<file path="src/rtl/fc_pkg.sv">
// Shared constants and arithmetic helpers for the FC and conv MAC engines.
// Helpers work on 64-bit signed values; callers pass the target width.
package fc_pkg;

    localparam int DEF_LANES    = 20;
    localparam int DEF_DATA_W   = 8;
    localparam int DEF_WEIGHT_W = 4;
    localparam int DEF_ACC_W    = 24;
    localparam int DEF_BIAS_W   = 16;
    localparam int DEF_OUT_W    = 8;
    localparam int DEF_CNT_W    = 8;

    function automatic logic signed [63:0] sat_w(
        input logic signed [63:0] x,
        input int                 w
    );
        logic signed [63:0] hi;
        logic signed [63:0] lo;
        hi = (64'sd1 <<< (w - 1)) - 64'sd1;
        lo = -(64'sd1 <<< (w - 1));
        if (x > hi) begin
            sat_w = hi;
        end else if (x < lo) begin
            sat_w = lo;
        end else begin
            sat_w = x;
        end
    endfunction

    function automatic logic signed [63:0] sext(
        input logic [63:0] x,
        input int          w
    );
        sext = $signed(x << (64 - w)) >>> (64 - w);
    endfunction

endpackage

</file>
<file path="src/rtl/fc_requant.sv">
// Round-half-up arithmetic shift, saturate to OUT_W, optional ReLU.
// Purely combinational; shared by the FC and conv output stages.
module fc_requant
    import fc_pkg::*;
#(
    parameter int ACC_W = DEF_ACC_W,
    parameter int OUT_W = DEF_OUT_W
) (
    input  logic signed [ACC_W-1:0] raw,
    input  logic        [4:0]       shift,
    input  logic                    relu,
    output logic signed [OUT_W-1:0] result
);

    // Headroom so the rounding constant for shift=31 never truncates.
    localparam int RW = ACC_W + 33;

    logic signed [RW-1:0] wide;
    logic signed [RW-1:0] rnd;
    logic signed [RW-1:0] shifted;
    logic signed [63:0]   clamped;

    always_comb begin
        wide    = {{33{raw[ACC_W-1]}}, raw};
        rnd     = {{(RW-1){1'b0}}, (shift != 5'd0)} << (shift - 5'd1);
        shifted = (wide + rnd) >>> shift;
        clamped = sat_w(64'(shifted), OUT_W);
        if (relu && clamped < 0) begin
            clamped = '0;
        end
        result = OUT_W'(clamped);
    end

endmodule

</file>
<file path="src/rtl/fc_mac_engine.sv">
// Streaming fully-connected dot-product engine: LANES MACs per beat,
// saturating accumulation over a configurable chunk count, requantised output.
module fc_mac_engine
    import fc_pkg::*;
#(
    parameter int LANES    = DEF_LANES,
    parameter int DATA_W   = DEF_DATA_W,
    parameter int WEIGHT_W = DEF_WEIGHT_W,
    parameter int ACC_W    = DEF_ACC_W,
    parameter int BIAS_W   = DEF_BIAS_W,
    parameter int OUT_W    = DEF_OUT_W,
    parameter int CNT_W    = DEF_CNT_W
) (
    input  logic                      clk,
    input  logic                      srstn,
    input  logic [CNT_W-1:0]          cfg_num_chunks,
    input  logic [4:0]                cfg_shift,
    input  logic                      cfg_relu,
    input  logic                      in_valid,
    output logic                      in_ready,
    input  logic [LANES*DATA_W-1:0]   in_data,
    input  logic [LANES*WEIGHT_W-1:0] in_weight,
    input  logic [BIAS_W-1:0]         in_bias,
    output logic                      out_valid,
    input  logic                      out_ready,
    output logic [OUT_W-1:0]          out_data,
    output logic [ACC_W-1:0]          out_raw,
    output logic                      out_ovf,
    output logic                      busy
);

    localparam int PROD_W = DATA_W + WEIGHT_W;
    localparam int SUM_W  = PROD_W + $clog2(LANES) + 1;

    logic             advance;
    logic             accept;
    logic [CNT_W-1:0] cnt;
    logic [CNT_W-1:0] num_lat;
    logic [CNT_W-1:0] num_eff;
    logic [4:0]       shift_lat;
    logic             relu_lat;
    logic             first;
    logic             last;

    logic                      s1_valid;
    logic [LANES*DATA_W-1:0]   s1_data;
    logic [LANES*WEIGHT_W-1:0] s1_weight;
    logic [BIAS_W-1:0]         s1_bias;
    logic                      s1_first;
    logic                      s1_last;
    logic [4:0]                s1_shift;
    logic                      s1_relu;

    logic [ACC_W-1:0]   acc;
    logic               ovf;
    logic signed [SUM_W-1:0] sum;
    logic signed [PROD_W-1:0] prod;
    logic signed [63:0] total;
    logic [ACC_W-1:0]   acc_next;
    logic               ovf_next;
    logic [4:0]         out_shift;
    logic               out_relu;

    assign advance  = !out_valid || out_ready;
    assign in_ready = advance;
    assign accept   = in_valid && advance;
    assign first    = (cnt == '0);
    assign busy     = (cnt != '0) || s1_valid || out_valid;

    // Configuration is taken live on the first beat, latched afterwards.
    always_comb begin
        num_eff = num_lat;
        if (first) begin
            num_eff = (cfg_num_chunks == '0) ? CNT_W'(1) : cfg_num_chunks;
        end
        last = (cnt == num_eff - CNT_W'(1));
    end

    always_ff @(posedge clk or negedge srstn) begin
        if (!srstn) begin
            cnt       <= '0;
            num_lat   <= '0;
            shift_lat <= '0;
            relu_lat  <= 1'b0;
        end else if (accept) begin
            cnt <= last ? '0 : cnt + CNT_W'(1);
            if (first) begin
                num_lat   <= num_eff;
                shift_lat <= cfg_shift;
                relu_lat  <= cfg_relu;
            end
        end
    end

    always_ff @(posedge clk or negedge srstn) begin
        if (!srstn) begin
            s1_valid  <= 1'b0;
            s1_data   <= '0;
            s1_weight <= '0;
            s1_bias   <= '0;
            s1_first  <= 1'b0;
            s1_last   <= 1'b0;
            s1_shift  <= '0;
            s1_relu   <= 1'b0;
        end else if (advance) begin
            s1_valid <= in_valid;
            if (in_valid) begin
                s1_data   <= in_data;
                s1_weight <= in_weight;
                s1_bias   <= in_bias;
                s1_first  <= first;
                s1_last   <= last;
                s1_shift  <= first ? cfg_shift : shift_lat;
                s1_relu   <= first ? cfg_relu : relu_lat;
            end
        end
    end

    // Lane 0 sits in the most significant slice.
    always_comb begin
        sum  = '0;
        prod = '0;
        for (int i = 0; i < LANES; i++) begin
            prod = $signed(s1_data[(LANES-1-i)*DATA_W +: DATA_W])
                 * $signed(s1_weight[(LANES-1-i)*WEIGHT_W +: WEIGHT_W]);
            sum  = sum + {{(SUM_W-PROD_W){prod[PROD_W-1]}}, prod};
        end
        total = (s1_first ? sext(64'(s1_bias), BIAS_W) : sext(64'(acc), ACC_W))
              + sext(64'(sum), SUM_W);
        acc_next = ACC_W'(sat_w(total, ACC_W));
        ovf_next = (!s1_first && ovf) || (sat_w(total, ACC_W) != total);
    end

    always_ff @(posedge clk or negedge srstn) begin
        if (!srstn) begin
            acc       <= '0;
            ovf       <= 1'b0;
            out_valid <= 1'b0;
            out_raw   <= '0;
            out_ovf   <= 1'b0;
            out_shift <= '0;
            out_relu  <= 1'b0;
        end else if (advance) begin
            if (s1_valid) begin
                acc <= acc_next;
                ovf <= ovf_next;
            end
            if (s1_valid && s1_last) begin
                out_valid <= 1'b1;
                out_raw   <= acc_next;
                out_ovf   <= ovf_next;
                out_shift <= s1_shift;
                out_relu  <= s1_relu;
            end else begin
                out_valid <= 1'b0;
            end
        end
    end

    fc_requant #(
        .ACC_W (ACC_W),
        .OUT_W (OUT_W)
    ) u_requant (
        .raw    (out_raw),
        .shift  (out_shift),
        .relu   (out_relu),
        .result (out_data)
    );

endmodule

</file>
<file path="config.mk">
export PLATFORM = ihp-sg13g2
export DESIGN_NAME = fc_mac_engine
export DESIGN_NICKNAME = d
export VERILOG_FILES = /design/src/rtl/fc_pkg.sv /design/src/rtl/fc_requant.sv /design/src/rtl/fc_mac_engine.sv
export SDC_FILE = /design/constraint.sdc
export NUM_CORES = 2
export LEC_CHECK = 0
export ABC_CLOCK_PERIOD_IN_PS = 15800
export BUFFER_PORTS_ARGS = -buffer_cell sg13g2_buf_4
export CORE_UTILIZATION = 40
export DETAILED_ROUTE_END_ITERATION = 10
export GPL_ROUTABILITY_DRIVEN = 1
export PLACE_DENSITY_LB_ADDON = 0.15
export SLEW_MARGIN = 20
export SYNTH_ARGS = -nofsm -noshare
export SYNTH_HDL_FRONTEND = slang
export SYNTH_SLANG_ARGS = --single-unit
</file>
<file path="constraint.sdc">
create_clock -name clk -period 15.8 [get_ports clk]
set_input_delay 0.79 -clock clk [delete_from_list [all_inputs] [get_ports clk]]
set_output_delay 0.79 -clock clk [all_outputs]
set_load 0.01 [all_outputs]
</file>
======== After elaboration in Yosys (flattened, before gate mapping) ========
Index checks and enable logic that the tools add are counted.
storage, ports and cells
  input port bits ......................... 274
  memories ................................ 0
  memory bits (read-only) ................. 0
  register bits ........................... 344
  bits in latches ......................... 0
  output and inout port bits .............. 36
  memory bits (writable) .................. 0
  word-level logic and storage cells ...... 102
operators by class
  magnitude comparators ................... 5
  multipliers ............................. 20
  bitwise logic cells ..................... 0
  divide/modulo/power cells ............... 0
  reductions and logical operators ........ 18
  shift-type cells ........................ 2
  add/subtract/negate cells ............... 24
  eq/ne operators ......................... 2
  multiplexer cells ....................... 12
operators by type and width
  cell                                                           count
  two-way mux 64 bit                                             5
  multiplier 8 x 4 -> 12 bit                                     20
  adder 18 bit                                                   13
  adder 64 x 18 -> 64 bit                                        1
  > comparator 64 x 24 -> 1 bit (second input constant)          1
  less-than comparator 64 x 1 -> 1 bit (second input constant)   1
  less-than comparator 64 x 24 -> 1 bit (second input constant)  1
  inequality test 64 bit                                         1
  adder 24 x 57 -> 57 bit                                        1
  > comparator 57 x 8 -> 1 bit (second input constant)           1
  less-than comparator 57 x 8 -> 1 bit (second input constant)   1
  left shift 1 x 5 -> 57 bit                                     1
  >>> shifter 57 x 5 -> 57 bit                                   1
  two-way mux 8 bit                                              4
  adder 17 x 12 -> 18 bit                                        1
  adder 16 x 12 -> 17 bit                                        1
  adder 15 x 12 -> 16 bit                                        1
  logical NOT 8 bit                                              2
  adder 14 x 12 -> 15 bit                                        1
  adder 13 x 12 -> 14 bit                                        1
  adder 12 x 12 -> 13 bit                                        1
  adder 8 x 1 -> 8 bit (second input constant)                   1
  == test 8 bit                                                  1
  AND reduction 2 bit                                            4
  9 further kinds                                                17

======== Longest topological paths before layout ========
  depth after elaboration ................. 26
  mapped depth ............................ 59
  depth with buffers taken out ............ 39

======== Modules after synthesis ========
From an unflattened synthesis, not the netlist that was laid out.
unflattened totals
  cell total of the unflattened synthesis .. 9961
  area total of the unflattened synthesis .. 115160.5 um^2
by module, submodules not included
  module         area each (um^2)  times used  seq. area each (um^2)  cells each
  fc_mac_engine  106816.9          1           16558.2                9147
  fc_requant     8343.7            1           0.0                    814

======== Worst setup path before layout ========
No wires, ideal clock.
  path type ............................... reg-to-reg
  start point ............................. reg s1_weight[18]
  end point ............................... reg out_raw[22]
  period minus slack after synthesis ...... 5.902 ns
  path slack .............................. 9.898 ns
  setup time .............................. 0.122 ns
  stages on the path, launching flop included .. 53
  required time ........................... 15.678 ns
  buffers on the path ..................... 13
  arrival time ............................ 5.780 ns
  cell sequence ........................... dfrbpq_1 -> buf_16 -> a22oi_1 -> and3_2 -> buf_2 -> or2_2 -> buf_8 -> o21ai_1 -> a221oi_1 -> xor2_1 -> xnor2_1 -> xor2_1 -> xor2_1 -> xnor2_1 -> xnor2_1 -> xnor2_1 -> buf_8 -> xnor2_1 -> (+17 left out) -> o21ai_1 -> buf_4 -> o21ai_1 -> nand3_1 -> buf_2 -> nand3_1 -> a21oi_1 -> o21ai_1 -> a21oi_1 -> buf_4 -> nor2b_2 -> buf_8 -> nor2b_2 -> buf_8 -> o21ai_1 -> xor2_1 -> a21o_2 -> mux2_1
between the ends
  cells in the longest elaborated chain, start to end .. 10
  elaborated cells between the ends (all ways) .. 11
  classes of those cells .................. add/sub: 6; mul: 1; order compare: 2; mux: 2
ends and longest elaborated chain
  element                                line                  RTL
  start: declaration                     fc_mac_engine.sv:47   logic [LANES*WEIGHT_W-1:0] s1_weight;
  start signal: assignment               fc_mac_engine.sv:109  s1_weight <= in_weight;
  multiplier 8 x 4 -> 12 bit (*)         fc_mac_engine.sv:125  * $signed(s1_weight[(LANES-1-i)*WEIGHT_W +: WEIGHT_W]);
  adder 18 bit (*) (5 in a row)          fc_mac_engine.sv:126  sum = sum + {{(SUM_W-PROD_W){prod[PROD_W-1]}}, prod};
  adder 64 x 18 -> 64 bit (*)            fc_mac_engine.sv:129  + sext(64'(sum), SUM_W);
  less-than comparator 64 x 24 -> 1 bit  fc_pkg.sv:23          end else if (x < lo) begin
  two-way mux 64 bit                     fc_pkg.sv:23
  two-way mux 64 bit (*)                 fc_pkg.sv:21          if (x > hi) begin
  end signal: assignment                 fc_mac_engine.sv:150  out_raw <= acc_next;
  end: declaration                       fc_mac_engine.sv:27   output logic [ACC_W-1:0] out_raw,
Mark *: on every way between the ends. The rest lies on a longest branch, timed or not.
A chain may end at the register's enable or synchronous reset.

======== Final worst setup path ========
  start point ............................. reg s1_weight[50]
  end point ............................... reg out_raw[4]
between the ends
  cells in the longest elaborated chain, start to end .. 18
  elaborated cells between the ends (all ways) .. 19
  classes of those cells .................. add/sub: 14; mul: 1; order compare: 2; mux: 2
ends and longest elaborated chain
  element                                line
  multiplier 8 x 4 -> 12 bit (*)         fc_mac_engine.sv:125
  adder 18 bit (*) (13 in a row)         fc_mac_engine.sv:126
  adder 64 x 18 -> 64 bit (*)            fc_mac_engine.sv:129
  less-than comparator 64 x 24 -> 1 bit  fc_pkg.sv:23
  two-way mux 64 bit                     fc_pkg.sv:23
  two-way mux 64 bit (*)                 fc_pkg.sv:21
Marks and branches as above.

==> metrics <==
outcome=finished, final reports clean; final instance area=107000 um2; post-CTS setup buffer count=0; initial drt markers=3191; CTS Buffer Depth=3; Gate Count Post-Synth=9259; Post-Route WL=248 mm; Commonest cells post-synth=nand2_1, xnor2_1, o21ai_1; CP max stage cell=a221oi_1; Crit path largest cell delay=0.36 ns; Max Slew Vio Count=0; n_taps=0; most used cell along the critical path=xnor2_1; die width=556 um; cell with the most instances after synthesis=nand2_1; largest net degree at the start of global routing=9; Top Metal Used=Metal5; vias in the first global route=56400; largest area contributor in the netlist=dfrbpq_1; Synthesized Nets=9533; post-route ant nets=0; Critical Path Sink Type=register; post-route setup slack=8.04 ns; DR WL Metal3=110 mm; Post-Place Setup Slack=8.08 ns; synthesized cell area=109000 um2; setup repair after global routing missed its margin=false; PostCTS Resize Cnt=0; hold crit path type=register to register; routed vias/inst=6.51; DRT Pass-1 Iters=5; setup tns final=0 ns; Worst Clk Skew=0.0251 ns; Worst Tran Pin Value=0.667 ns; CP arrival=7.96 ns; Min Hold Slack=0.281 ns; dpl cell area=104000 um2; I/O pin count=310; Final period util=49.1%; Root Driver=buf_16; CP required=15.99 ns; H-Tree Depth=3; Die Y=556 um; critical path class=register to register; worst-path fanout max=8; hpwl dp=209 mm; worst skew pair latency=0.34 ns; core box area=270000 um2; initial antenna violation count=0; GP Congestion=0.504; CTS Hold Bufs=0; fin crit period=7.76 ns; TritonCTS clock tree=done; slew margin rel.=73.4%; Clock transition at path regs=0.02 ns; Die Area=309000 um2; Distinct cells, synth=44; Via Count=58100; Synth Register Bits=338; Area contributors post-synth=dfrbpq_1, xnor2_1, nand2_1; DR WL/cell=27.8 um; Most used DFF post-synth=dfrbpq_1; GR Overflow Total=0; Worst setup SP type=register; Final nets=9183; GRT Resource Usage Total=10.0%; Seq/Total Area, Yosys=15.2%; share of the synthesized area in the top cell type=15.2%; Metal2 wire length=129 mm; port bufs=309; TritonCTS Sinks=338; first-pass GRT wire length=379 mm; Final Hold Vio Count=0; row count=137; Syn-to-layout area delta=-1.80%; ant diodes=0; max-fanout violation count=0; # DRC=0; fmax=129 MHz; Avg Cell Area, Syn=11.7 um2; Metal4 Wirelength=8.43 mm; Inserted Clock Buffers=52; fraction of final layout cells with drive strength greater than 1=4.96%; Warnings, synthesis=1; initial core utilization=40.3%; Setup Viol. Count Final=0; Max Cap Viol=0
## final cells by class
type                       instances  area (um2)
fill                           17800      163000
multi-input combinational       7346       77400
sequential                       338       16600
timing repair buffer             867        8530
clock buffer                      57        2590
inverter                         304        1680
clock inverter                     3        21.8
## per-layer routing
metal,vias to the layer above,GRT usage (%)
Metal1,30100,-
Metal2,26600,24.4
Metal3,1292,16.2
Metal4,16,0.189
Metal5,-,0
## final timing paths
path / from / end / slack [ns] / cells after the start
min reg2reg: acc[14] / acc[14] / 0.28 / 2
min: acc[14] / acc[14] / 0.28 / 2
max reg2reg: s1_weight[50] / out_raw[4] / 8.04 / 43
max in group asynchronous: srstn / s1_weight[63] / 13.27 / 8
max: s1_weight[50] / out_raw[4] / 8.04 / 43
min in group asynchronous: srstn / s1_weight[11] / 0.73 / 1
## metrics by stage
stage / cells / util, %
after floorplan: 9259 / -
after CTS: 8915 / 39.6
after global placement: 8855 / 38.6
after detailed placement: 8855 / 38.6
final: 8915 / 39.6
after global routing: 8915 / 39.6
## worst max-delay path: cells and delay by family, from the launching register on
kind,cells,cell delay [ns]
AOI/OAI and AO/OA,13,2.08
xor gates and xnor gates,13,2.68
buffers and inverters,6,1.16
DFF,1,0.20
muxes,2,0.29
and+or+nand+nor,9,1.26
## state kept, by name, indices dropped and copies added, names as in the netlist
register / flops
out_raw: 24
out_relu: 1
s1_bias: 16
cnt: 8
num_lat: 8
s1_last: 1
shift_lat: 5
relu_lat: 1
out_ovf: 1
s1_weight: 80
acc: 24
out_valid: 1
out_shift: 5
ovf: 1
s1_data: 160
s1_valid: 1
s1_first: 1
## cell usage in the layout (no fill, tap or decap), drive strengths merged
cell    netlist  final
or4          13     13
buf        1268    924
a221oi      152    152
o21ai       931    931
a21o        195    195
and3         68     68
nand2b      279    279
dfrbpq      338    338
a22oi       248    248
nor4         70     70
and2        274    274
nand4       148    148
inv         304    307
and4         41     41
xnor2       992    992
or2         149    149
mux4          5      5
a21oi       568    568
nor2b       162    162
xor2        391    391
nand3       245    245
or3          48     48
nand2      1174   1174
nor3        183    183
mux2        297    297
nor2        650    650
nand3b       63     63
## kinds of logic after synthesis
| logic type | Yosys count | share of synthesized area (%) |
|---|---|---|
| mux | 302 | 5.14 |
| simple gates | 3567 | 28.2 |
| compound gates | 2094 | 19.4 |
| xor+xnor | 1383 | 18.5 |
| buf+inv | 1575 | 13.6 |
| flops | 338 | 15.2 |
Power is left out: the tool's default activity adds up to more than one toggle a clock period on the data nets, which glitch-free logic cannot reach.
